==> config.mk <==
export PLATFORM = ihp-sg13g2
export DESIGN_NAME = conv1d_ctrl
export DESIGN_NICKNAME = d
export VERILOG_FILES = /design/src/rtl/conv1d_ctrl.sv
export SDC_FILE = /design/constraint.sdc
export NUM_CORES = 1
export LEC_CHECK = 0
export BUFFER_PORTS_ARGS = -buffer_cell sg13g2_buf_2
export CAP_MARGIN = 10
export CELL_PAD_IN_SITES_DETAIL_PLACEMENT = 2
export CELL_PAD_IN_SITES_GLOBAL_PLACEMENT = 2
export CORE_AREA = 18 18 241 189
export CTS_CLUSTER_SIZE = 6
export DETAILED_ROUTE_END_ITERATION = 10
export DIE_AREA = 0 0 259 207
export PLACE_DENSITY_LB_ADDON = 0.05
export SETUP_SLACK_MARGIN = 0.02
export SYNTH_ARGS = -nofsm -noshare
export SYNTH_HDL_FRONTEND = slang
export SYNTH_SLANG_ARGS = --single-unit
export TNS_END_PERCENT = 1
==> constraint.sdc <==
create_clock -name clk -period 1.4 [get_ports clk]
set_input_delay 0.07 -clock clk [delete_from_list [all_inputs] [get_ports clk]]
set_output_delay 0.07 -clock clk [all_outputs]
set_load 0.05 [all_outputs]
==> src/rtl/conv1d_ctrl.sv <==
// Frame sequencer for one conv1d core: shadow/active weight banks, sample gating,
// result counting for drain detection, and a flush pulse between frames.
module conv1d_ctrl #(
   parameter int unsigned DATA_WIDTH  = 12,
   parameter int unsigned FILTER_SIZE = 5,
   parameter int unsigned FRAME_LEN   = 64
) (
   input  logic                  clk,
   input  logic                  rst,
   output logic                  cfg_ready_in,
   input  logic                  cfg_valid_in,
   input  logic [DATA_WIDTH-1:0] cfg_data_in,
   output logic                  ctrl_ready_in,
   input  logic                  ctrl_valid_in,
   input  logic [DATA_WIDTH-1:0] ctrl_data_in,
   input  logic                  conv_ready_in,
   output logic                  conv_valid_out,
   output logic [DATA_WIDTH-1:0] conv_data_out,
   output logic [DATA_WIDTH-1:0] conv_weights [0:FILTER_SIZE-1],
   output logic [DATA_WIDTH-1:0] conv_bias,
   output logic                  conv_flush,
   input  logic                  mon_valid,
   input  logic                  mon_ready,
   output logic                  frame_done,
   output logic                  cfg_pending
);

   localparam int unsigned CntW = $clog2(FRAME_LEN + 1);
   localparam int unsigned KW   = $clog2(FILTER_SIZE + 1);
   localparam logic [CntW-1:0] LastCnt = CntW'(FRAME_LEN - 1);
   localparam logic [CntW-1:0] FullCnt = CntW'(FRAME_LEN);
   localparam logic [KW-1:0]   KLast   = KW'(FILTER_SIZE);

   typedef enum logic [1:0] {StEmpty, StFlush, StRun, StDrain} state_e;

   state_e                state_q, state_d;
   logic [CntW-1:0]       in_cnt_q, in_cnt_d;
   logic [CntW-1:0]       out_cnt_q, out_cnt_d;
   logic                  frame_done_q, frame_done_d;
   logic                  commit;

   logic [KW-1:0]         k_q;
   logic [DATA_WIDTH-1:0] shadow_w_q [0:FILTER_SIZE-1];
   logic [DATA_WIDTH-1:0] shadow_b_q;
   logic                  shadow_full_q;
   logic [DATA_WIDTH-1:0] act_w_q [0:FILTER_SIZE-1];
   logic [DATA_WIDTH-1:0] act_b_q;

   logic cfg_hs, mon_hs, in_hs;

   // Held low during reset so no config word is accepted into a bank being cleared.
   assign cfg_ready_in = ~shadow_full_q & ~rst;
   assign cfg_hs       = cfg_valid_in & cfg_ready_in;
   assign mon_hs       = mon_valid & mon_ready;
   assign in_hs        = ctrl_valid_in & conv_ready_in;
   assign cfg_pending  = shadow_full_q;
   assign frame_done   = frame_done_q;
   assign conv_weights = act_w_q;
   assign conv_bias    = act_b_q;

   // Config loader: words 0..FILTER_SIZE-1 are weights, the last word is the bias.
   always_ff @(posedge clk) begin
      if (rst) begin
         k_q           <= '0;
         shadow_b_q    <= '0;
         shadow_full_q <= 1'b0;
         for (int i = 0; i < int'(FILTER_SIZE); i++) shadow_w_q[i] <= '0;
      end else if (cfg_hs) begin
         if (k_q == KLast) begin
            shadow_b_q    <= cfg_data_in;
            shadow_full_q <= 1'b1;
            k_q           <= '0;
         end else begin
            for (int i = 0; i < int'(FILTER_SIZE); i++) begin
               if (k_q == KW'(i)) shadow_w_q[i] <= cfg_data_in;
            end
            k_q <= k_q + 1'b1;
         end
      end else if (commit) begin
         shadow_full_q <= 1'b0;
      end
   end

   always_ff @(posedge clk) begin
      if (rst) begin
         act_b_q <= '0;
         for (int i = 0; i < int'(FILTER_SIZE); i++) act_w_q[i] <= '0;
      end else if (commit) begin
         act_b_q <= shadow_b_q;
         act_w_q <= shadow_w_q;
      end
   end

   always_ff @(posedge clk) begin
      if (rst) begin
         state_q      <= StEmpty;
         in_cnt_q     <= '0;
         out_cnt_q    <= '0;
         frame_done_q <= 1'b0;
      end else begin
         state_q      <= state_d;
         in_cnt_q     <= in_cnt_d;
         out_cnt_q    <= out_cnt_d;
         frame_done_q <= frame_done_d;
      end
   end

   always_comb begin
      state_d        = state_q;
      in_cnt_d       = in_cnt_q;
      out_cnt_d      = out_cnt_q;
      frame_done_d   = 1'b0;
      commit         = 1'b0;
      ctrl_ready_in  = 1'b0;
      conv_valid_out = 1'b0;
      conv_data_out  = '0;
      conv_flush     = 1'b0;

      if ((state_q == StRun || state_q == StDrain) && mon_hs && out_cnt_q != FullCnt) begin
         out_cnt_d = out_cnt_q + 1'b1;
      end

      case (state_q)
         StEmpty: begin
            if (shadow_full_q) begin
               commit  = 1'b1;
               state_d = StFlush;
            end
         end
         StFlush: begin
            conv_flush = 1'b1;
            in_cnt_d   = '0;
            out_cnt_d  = '0;
            state_d    = StRun;
         end
         StRun: begin
            conv_valid_out = ctrl_valid_in;
            conv_data_out  = ctrl_data_in;
            ctrl_ready_in  = conv_ready_in;
            if (in_hs) begin
               in_cnt_d = in_cnt_q + 1'b1;
               if (in_cnt_q == LastCnt) state_d = StDrain;
            end
         end
         StDrain: begin
            // Registered shadow_full: a bank finishing this same cycle waits a frame.
            if (out_cnt_q == FullCnt || (out_cnt_q == LastCnt && mon_hs)) begin
               frame_done_d = 1'b1;
               commit       = shadow_full_q;
               state_d      = StFlush;
            end
         end
         default: state_d = StEmpty;
      endcase
   end

endmodule
==> run metrics, run 1 <==
static leakage=1280 nW; DRC=0; Comb pwr share=2.9%; Syn Inst Count=776; Worst R2R Path Depth=8; Slew headroom=87.0%; Avg Cell Area, Syn=18.6 sq um; R2R Path End=conv_weights[46]; failing checks=max-fanout violations; Avg WL per Cell=26.6 um; IO buf count=120; Hold Startpoint=cfg_valid_in; Period Utilization, post-route=95.3%; # rows=45; RSZ-0062 raised after global routing=true; Final Hold Vio Count=0; Hold Crit Depth=5; Die H=207 um; CP arrival=1.58 ns; Setup violations, final=0; Total Power=11.8 mW; area of the multi-input gates=0.00550 sq mm; Synth Register Bits=165; CP startpoint=out_cnt_q[2]; cell area after synthesis=0.0144 sq mm; Seq pwr share=54.8%; grt Metal3 use=13.3%; Clock Power Share=42.3%; clk sink count=165; setup tns final=0 ns; max-fanout violation count=1; Yosys cell types=28; Hold Crit Endpoint=shadow_w_q[23]; # Taps=0; CTS root buf=buf_8; detailed-route via count=6033; crit-path max FO=8; Initial Utilization=38.0%; Required @ worst endpoint=1.65 ns; Die X=259 um; largest net degree at the start of global routing=17; Sw Share=15.5%; Reg clk slew, reported paths=0.03 ns; die area=0.0536 sq mm; CORE AREA=0.0379 sq mm; GRT Max-Usage Layer=Metal2; CTS tree=built; internal power=9.94 mW; first-pass GRT wire length=48000 um; Finished Layout Cells=1177; Metal4 GRT Util=0%; Routed Antenna Nets=0; drt first pass iters=4; clock tree buffer depth=3; DP Wirelength=23300 um; HP Class=in2reg; Place WS=0.0199 ns; fmax=0.749 GHz; H-tree Lvls=5; Clk Latency, worst-skew pair=0.37 ns; CP Capture Type=register; initial DRC count=138; Final GP Congestion=0.497; Layout area overhead=31.0%; GRT Total Usage=7.74%; Peak VDD IR=26100 uV; # diodes=0; antenna violations before repair=0; number of global-route vias before repair=6893; Filler cells=2383; Max-Cap Viols=0; sequential area share after synthesis=56.1%; Critical R2R Launch=out_cnt_q[2]; CP startpoint kind=register; Pwr Density=624 mW/mm^2; layout cell share with drive strength beyond 1=18.8%; WS Path Type=reg2reg; DP Cell Count=1095; Net Sw Power=1.83 mW; nets@finish=1205; Metal2 GRT Util=18.2%; status=complete, but fails checks; R2R setup slack=0.07 ns; Slew Limit Fails=0; post-detailed-routing wire length=31300 um; sequential cell area=0.00810 sq mm; I/O pins=121; crit path time final=1.33 ns; placed cell area=0.0168 sq mm; DR vias/cell=5.13; global route overflow=0; Max Clock Skew=0.00443 ns; Finished Cell Area=0.0189 sq mm; clock buffer count from CTS=49; Synth warnings=1; Final Worst Setup Slack=0.0657 ns; Worst Max-Slew Pin Slew=0.327 ns
flip-flops by register name, indices dropped and copies added (netlist names):
register      cells
cfg_pending       1
out_cnt_q         7
state_q           2
in_cnt_q          7
shadow_b_q       12
shadow_w_q       60
frame_done        1
k_q               3
conv_weights     60
conv_bias        12
cell families after synthesis:
family	after synthesis	share of synthesized area [%]
muxes	72	9.07
other	1	0.0504
buffers and inverters	62	5.69
DFF	165	56.1
and+or+nand+nor	378	22.4
xor gates and xnor gates	12	1.21
AOI/OAI and AO/OA	86	5.42
how the worst max path moves through the flow:
| stage | to | slack (ns) | depth (start not counted) |
|---|---|---|---|
| floorplan | conv_bias[0] | 0.17 | 8 |
| global placement | conv_weights[43] | 0.07 | 8 |
| detailed placement | conv_weights[44] | 0.02 | 8 |
| CTS | conv_weights[44] | 0.002 | 8 |
| global route | conv_weights[46] | -0.1 | 8 |
| finish | conv_weights[46] | 0.07 | 8 |
metal layers:
| metal | routed length [um] | vias up |
|---|---|---|
| Metal5 | 0 | - |
| Metal4 | 54 | 0 |
| Metal3 | 14300 | 13 |
| Metal2 | 16900 | 2722 |
| Metal1 | - | 3298 |
per-stage QoR:
stage,hold WS [ns],util (%)
global route,0.0286,49.8
floorplan,0.176,-
finish,0.0504,49.8
CTS,0.0216,49.1
detailed placement,0.290,44.2
global placement,0.286,44.2
layout make-up:
cell class	count	area share [%]
clock buffer	49	7.97
clock inverter	5	0.144
inverter	9	0.279
multi-input combinational	548	29.2
sequential	165	42.9
tie	165	6.35
timing repair buffer	236	13.2
power by group through the flow:
stage | sequential, mW | clock (mW) | combinational [mW]
after floorplan | 6.49 | 0 | 0.179
after global placement | 6.50 | 0 | 0.304
after detailed placement | 6.50 | 0 | 0.307
after CTS | 6.45 | 5.06 | 0.340
after global routing | 6.45 | 5.26 | 0.392
final | 6.45 | 4.98 | 0.346
cell usage in the layout (no fill, tap or decap), types with 11 or more instances in the layout:
master	instances
a21oi_1	79
and2_1	18
buf_1	67
buf_16	22
buf_2	132
buf_8	38
dfrbpq_1	158
dlygate4sd3_1	18
inv_1	12
mux2_1	72
nand2_1	152
nand3_1	11
nor2_1	22
nor2b_1	145
tiehi	165
critical path, cell delays in order (launching register included):
cell and delay [ns]:
dfrbpq_2 0.20, nor4_2 0.14, and3_2 0.19, nor3_2 0.05, nor4_2 0.15, buf_8 0.15
buf_16 0.09, buf_1 0.07, mux2_1 0.16
cells in the mapped netlist:
master,count,area share (%)
a21oi_1,79,5.0
and2_1,18,1.1
and3_1,2,0.18
buf_1,27,1.4
buf_16,7,2.2
buf_2,9,0.57
buf_4,7,0.71
buf_8,3,0.49
dfrbpq_1,165,56
inv_1,7,0.26
inv_2,2,0.10
mux2_1,72,9.1
nand2_1,152,7.7
nand2b_1,1,0.063
nand3_1,11,0.69
nand4_1,5,0.38
nor2_1,22,1.1
nor2b_1,145,9.1
nor2b_2,2,0.18
nor3_1,10,0.63
nor3_2,2,0.23
nor4_2,6,0.91
o21ai_1,7,0.44
or2_1,1,0.063
or3_1,1,0.088
tiehi,1,0.050
xnor2_1,5,0.50
xor2_1,7,0.71
repair_timing:
item                                   in CTS  in global routing
hold buffers                               18                  0
pin swaps                                   1                  5
resized for setup                           4                 24
setup buffers                               0                 10
setup endpoints to repair                  46                 93
endpoints found under the hold margin      71                  0
No activity file was read; power rests on OpenSTA's default activity.
==> inputs of run 2 (changes only) <==
--- a/config.mk
+++ b/config.mk
@@ -9,10 +9,10 @@
 export CAP_MARGIN = 10
 export CELL_PAD_IN_SITES_DETAIL_PLACEMENT = 2
 export CELL_PAD_IN_SITES_GLOBAL_PLACEMENT = 2
-export CORE_AREA = 18 18 241 189
+export CORE_AREA = 18 18 250 196
 export CTS_CLUSTER_SIZE = 6
 export DETAILED_ROUTE_END_ITERATION = 10
-export DIE_AREA = 0 0 259 207
+export DIE_AREA = 0 0 268 214
 export PLACE_DENSITY_LB_ADDON = 0.05
 export SETUP_SLACK_MARGIN = 0.02
 export SYNTH_ARGS = -nofsm -noshare
==> constraint.sdc (replaced) <==
create_clock -name clk -period 1.2 [get_ports clk]
set_input_delay 0.06 -clock clk [delete_from_list [all_inputs] [get_ports clk]]
set_output_delay 0.06 -clock clk [all_outputs]
set_load 0.05 [all_outputs]
==> run 2 against run 1 <==
Net effect:
- the flow finishes with violations (max-fanout violations, negative setup slack)
- setup slack lost 0.21 ns
- first-iteration DRC count increased by 4.3%
- flip-flop and latch count stayed put
- final cell count up 2.4%
- wire length up 0.49%
- utilization down 1.8 points
- combinational power increased by 16%
- sequential share of layout area is 0.97 points lower
- clock skew rose by 0.00072 ns
- via count is 0.13% lower
- count of clock-buffer cells in the layout up 1
- global-route usage down 0.31 points
- critical endpoint is now conv_bias[10]
==> run metrics, run 2 (synthesis results as in run 1) <==
crit path time final=1.35 ns (+0.0111 ns); Slew Limit Fails=0 (unchanged); Fin Hold WS=0.0357 ns (-0.0147 ns); status=complete, but fails checks; R2R setup slack=-0.15 ns (-0.21 ns); # rows=46 (+2.2%); Metal4 WL=83 um (+54%); antenna violations before repair=0 (unchanged); crit-path max FO=7 (-1); placed cell area=0.0170 sq mm (+1.7%); worst-path cell chain=nand3_1, buf_1, nor4_2, nor3_1, nor4_2, buf_8, buf_2, buf_1, mux2_1; Pwr Density=714 mW/mm^2 (+14%); number of global-route vias before repair=6944 (+0.74%); Max-Cap Viols=0 (unchanged); CP startpoint=out_cnt_q[4]; Peak VDD IR=12900 uV (-51%); Max Clock Skew=0.00515 ns (+0.000716 ns); Worst Max-Slew Pin Slew=0.293 ns (-0.0343 ns); global route overflow=0 (unchanged); clock tree buffer depth=3 (unchanged); first-pass GRT wire length=48900 um (+1.9%); DP Cell Count=1120 (+2.3%); detailed-route via count=6025 (-0.13%); Final Hold Vio Count=0 (unchanged); RSZ-0062 raised after global routing=true; Finished Cell Area=0.0193 sq mm (+2.3%); commonest cells after routing, fill and taps aside=tiehi (165), dfrbpq_1 (159), nand2_1 (151); fmax=0.743 GHz (-0.83%); Required @ worst endpoint=1.45 ns (-0.20 ns); GRT Total Usage=7.43% (-0.31 points); clk sink count=165 (unchanged); Initial Utilization=35.8% (-2.2 points); clock buffer count from CTS=49 (unchanged); fin util=48.0% (-1.8 points); Final GP Congestion=0.566 (+14%); post-detailed-routing wire length=31500 um (+0.49%); IO buf count=120 (unchanged); DR vias/cell=5.00 (-2.5%); Finished Layout Cells=1205 (+2.4%); Slew headroom=88.3% (+1.4 points); CP max stage delay=0.19 ns (about the same); Reg clk slew, reported paths=0.03 ns (about the same); failing checks=max-fanout violations, negative setup slack; Clk Latency, worst-skew pair=0.38 ns (about the same); static leakage=1400 nW (+9.7%); Period Utilization, post-route=112% (+17 points); Die X=268 um (+3.5%); drt first pass iters=4 (unchanged); Metal3 WL post-DR=14600 um (+1.9%); CP arrival=1.60 ns (+0.02 ns); I/O pins=121 (unchanged); layout cell share with drive strength beyond 1=19.6% (+0.81 points); wl on Metal2=16800 um (-0.92%); max-fanout violation count=1 (unchanged); HP Class=in2reg; CTS root buf=buf_8; Die H=214 um (+3.4%); die area=0.0574 sq mm (+7.0%); CP Capture Type=register; initial DRC count=144 (+4.3%); CP startpoint kind=register; # Taps=0 (unchanged); Setup violations, final=73 (+73); Routed Antenna Nets=0 (unchanged); commonest non-fill, non-tap cell in the layout=tiehi; Hold Startpoint=mon_ready; # diodes=0 (unchanged); Critical R2R Launch=out_cnt_q[4]; largest net degree at the start of global routing=17 (unchanged); DRC=0 (unchanged); CORE AREA=0.0402 sq mm (+6.2%); Layout area overhead=34.0%; nets@finish=1232 (+2.2%); CP max-delay cell=dfrbpq_2; Final Worst Setup Slack=-0.145 ns (-0.211 ns); CTS tree=built; DP Wirelength=23700 um (+1.8%); H-tree Lvls=5 (unchanged); WS Path Type=reg2reg; Avg WL per Cell=26.1 um (-1.8%)
-- run 2: changes by cell type in the layout (fill, tap and decap cells not counted), sizes merged --
cell	before	now
dlygate4sd3	18	15
buf	267	298
-- run 2: metal layers --
layer | up-vias | part of all wire, % | GRT usage, %
Metal1 | 3361 | - | -
Metal2 | 2654 | 53 | 17.9
Metal3 | 10 | 46 | 12.4
Metal4 | 0 | 0.26 | 0
Metal5 | - | 0 | 0
-- run 2: worst paths after layout --
check	depth (start not counted)	to
worst min register to register	2	shadow_w_q[28]
worst max register to register	9	conv_bias[10]
worst max-delay path	9	conv_bias[10]
worst min-delay path	6	out_cnt_q[0]
-- run 2: power breakdown --
group | total [mW] | internal [mW] | switching [mW]
logic | 0.400 | 0.135 | 0.265
registers | 7.52 | 7.51 | 0.0181
clock network | 5.85 | 3.98 | 1.87
-- run 2: worst max-delay path, delay by kind of cell (launching register included) --
kind | cells | cell delay [ns]
flip-flops | 1 | 0.19
multiplexers | 1 | 0.16
AND/OR/NAND/NOR | 4 | 0.44
buffers and inverters | 4 | 0.44
-- run 2: stage by stage --
step	total power, mW	setup slack, ns	TNS (ns)
after global routing	14.2	-0.261	-15.67
final	13.8	-0.145	-7.48
after detailed placement	7.95	-0.218	-10.37
after CTS	13.8	-0.176	-8.42
after global placement	7.95	-0.148	-6.58
after floorplan	7.79	0.0263	0
-- run 2: area by class of cell --
class / count / area, sq um
tie cells: 165 / 1200
repair buffers: 263 / 2890
clock inverters: 5 / 27.2
clock buffers: 50 / 1510
inverters: 9 / 54.4
flip-flops and latches: 165 / 8090
multi-input cells: 548 / 5520
fillers: 2549 / 20900
-- run 2: timing repair --
| action | 4_1_cts | 5_1_grt |
|---|---|---|
| hold buffers | 15 | 0 |
| pin swaps | 11 | 9 |
| resized for setup | 33 | 29 |
| setup endpoints to repair | 96 | 126 |
| setup buffers | 12 | 4 |
| endpoints found under the hold margin | 75 | 0 |
==> inputs of run 3 (changes only) <==
--- a/config.mk
+++ b/config.mk
@@ -14,6 +14,7 @@
 export DETAILED_ROUTE_END_ITERATION = 10
 export DIE_AREA = 0 0 268 214
 export PLACE_DENSITY_LB_ADDON = 0.05
+export REMOVE_ABC_BUFFERS = 1
 export SETUP_SLACK_MARGIN = 0.02
 export SYNTH_ARGS = -nofsm -noshare
 export SYNTH_HDL_FRONTEND = slang
==> run 3 against run 2 <==
Net effect:
- the run still ends with max-fanout violations, negative setup slack unresolved
- critical endpoint is now conv_weights[6]
- total power hardly changed
- clock power hardly changed
- wire length is 1.2% higher
- clock skew is 0.0042 ns higher
==> run metrics, run 3 (synthesis results as in run 1) <==
Clock Power Share=42.4% (about the same); DP Wirelength=23400 um (-1.4%); CTS root buf=buf_8; wl on Metal2=17600 um (+5.2%); CORE AREA=0.0402 sq mm (unchanged); worst-path cell chain=nor4_2, and3_1, nor3_2, nor4_2, buf_8, buf_16, buf_8, mux2_1; Seq pwr share=54.6% (about the same); largest net degree at the start of global routing=17 (unchanged); HP Class=in2reg; I/O pins=121 (unchanged); commonest non-fill, non-tap cell in the layout=tiehi; Final GP Congestion=0.577 (+2.0%); # diodes=0 (unchanged); global route overflow=0 (unchanged); Slew Limit Fails=0 (unchanged); Max-Cap Viols=0 (unchanged); WS Path Type=reg2reg; DR vias/cell=5.03 (+0.65%); DRC=0 (unchanged); Die X=268 um (unchanged); Metal4 WL=84 um (+1.2%); Layout area overhead=34.7%; Final Worst Setup Slack=-0.0959 ns (+0.0495 ns); Pwr Density=710 mW/mm^2 (-0.55%); crit path capture=conv_weights[6]; IO buf count=120 (unchanged); clock buffer count from CTS=49 (unchanged); Total Power=13.8 mW (about the same); initial DRC count=161 (+12%); drt first pass iters=4 (unchanged); Metal3 WL post-DR=14100 um (-3.5%); Setup violations, final=71 (-2.7%); clk sink count=165 (unchanged); Slew headroom=88.5% (+0.20 points); number of global-route vias before repair=7062 (+1.7%); Net Sw Power=2.16 mW (+0.33%); CP startpoint=out_cnt_q[3]; failing checks=max-fanout violations, negative setup slack; static leakage=1390 nW (-0.67%); nets@finish=1236 (+0.32%); R2R Path End=conv_weights[6]; layout cell share with drive strength beyond 1=20.2% (+0.61 points); status=complete, but fails checks; Clk Latency, worst-skew pair=0.37 ns (about the same); Routed Antenna Nets=0 (unchanged); Die H=214 um (unchanged); # rows=46 (unchanged); fmax=0.772 GHz (+3.8%); antenna violations before repair=0 (unchanged); CP max-delay cell=dfrbpq_2; CP max stage delay=0.19 ns (about the same); Max Clock Skew=0.00938 ns (+0.00423 ns); Place WS=-0.119 ns (+0.0989 ns); max-fanout violation count=1 (unchanged); # Taps=0 (unchanged); Fin Hold WS=0.0505 ns (+0.0148 ns); Required @ worst endpoint=1.45 ns (about the same); CP Capture Type=register; Comb pwr share=3.0% (about the same); first-pass GRT wire length=49000 um (about the same); internal power=11.6 mW (about the same); RSZ-0062 raised after global routing=true; CTS tree=built; Worst Max-Slew Pin Slew=0.288 ns (-0.00500 ns); commonest cells after routing, fill and taps aside=tiehi (165), dfrbpq_1 (157), nand2_1 (150); detailed-route via count=6079 (+0.90%); Initial Utilization=35.8% (unchanged); R2R setup slack=-0.1 ns (+0.05 ns); Final Hold Vio Count=0 (unchanged); CP startpoint kind=register; CP arrival=1.54 ns (-0.06 ns); die area=0.0574 sq mm (unchanged); Peak VDD IR=24600 uV (+92%); GRT Total Usage=7.39% (-0.037 points); Sw Share=15.7% (+0.053 points); H-tree Lvls=5 (unchanged); Avg WL per Cell=26.4 um (+0.92%); Period Utilization, post-route=108% (-4.1 points); Worst R2R Path Depth=8 (-1); Critical R2R Launch=out_cnt_q[3]; Reg clk slew, reported paths=0.03 ns (about the same); crit path time final=1.30 ns (-0.0495 ns); crit-path max FO=8 (+1); post-detailed-routing wire length=31800 um (+1.2%); clock tree buffer depth=3 (unchanged)
run 3: cell type report:
class	instances	area, sq um
multi-input combinational	548	5530
clock inverter	5	27.2
sequential	165	8100
inverter	9	52.6
fill	2579	20800
clock buffer	49	1500
tie	165	1200
timing repair buffer	267	2990
run 3: per-layer routing:
metal | GRT usage (%) | up-vias | part of all wire (%)
Metal4 | 0 | 0 | 0.26
Metal1 | - | 3377 | -
Metal5 | 0 | - | 0
Metal3 | 12.1 | 16 | 44
Metal2 | 18.2 | 2686 | 55
run 3: critical path, delay by kind of cell, from the launching register on:
family	cells	cell delay [ns]
buffers and inverters	3	0.30
DFF	1	0.19
muxes	1	0.16
and+or+nand+nor	4	0.50
run 3: per-stage QoR:
| step | setup TNS (ns) | util [%] | cell area (sq um) | std cells |
|---|---|---|---|---|
| 2_1_floorplan | -165.62 | - | 14800 | 887 |
| 3_3_place_gp | -3.87 | 42.5 | 17100 | 1128 |
| 3_5_place_dp | -6.33 | 42.5 | 17100 | 1128 |
| 4_1_cts | -5.87 | 47.8 | 19200 | 1205 |
| 5_1_grt | -12.21 | 48.2 | 19400 | 1208 |
| 6_report | -5.09 | 48.2 | 19400 | 1208 |
run 3: worst min-delay path by stage:
stage                              start             end  cells after the start
after floorplan                      rst     in_cnt_q[6]                      1
after global placement    shadow_w_q[54]  shadow_w_q[54]                      2
after detailed placement  shadow_b_q[10]  shadow_b_q[10]                      2
after CTS                            rst   shadow_b_q[0]                      3
after global routing        cfg_valid_in  shadow_w_q[39]                      5
final                       cfg_valid_in  shadow_w_q[39]                      5
run 3: timing repair:
item	CTS	global route
resized for setup	42	32
setup buffers	7	2
hold endpoints to repair	74	1
gates cloned	0	0
hold buffers	16	1
pin swaps	12	13
endpoints found under the setup margin	88	154
run 3: power groups by stage:
stage / Clock (mW) / Sequential [mW] / Combinational [mW]
2_1_floorplan: 0 / 7.58 / 0.133
3_3_place_gp: 0 / 7.59 / 0.371
3_5_place_dp: 0 / 7.59 / 0.374
4_1_cts: 5.93 / 7.52 / 0.407
5_1_grt: 6.17 / 7.52 / 0.469
6_report: 5.84 / 7.52 / 0.410
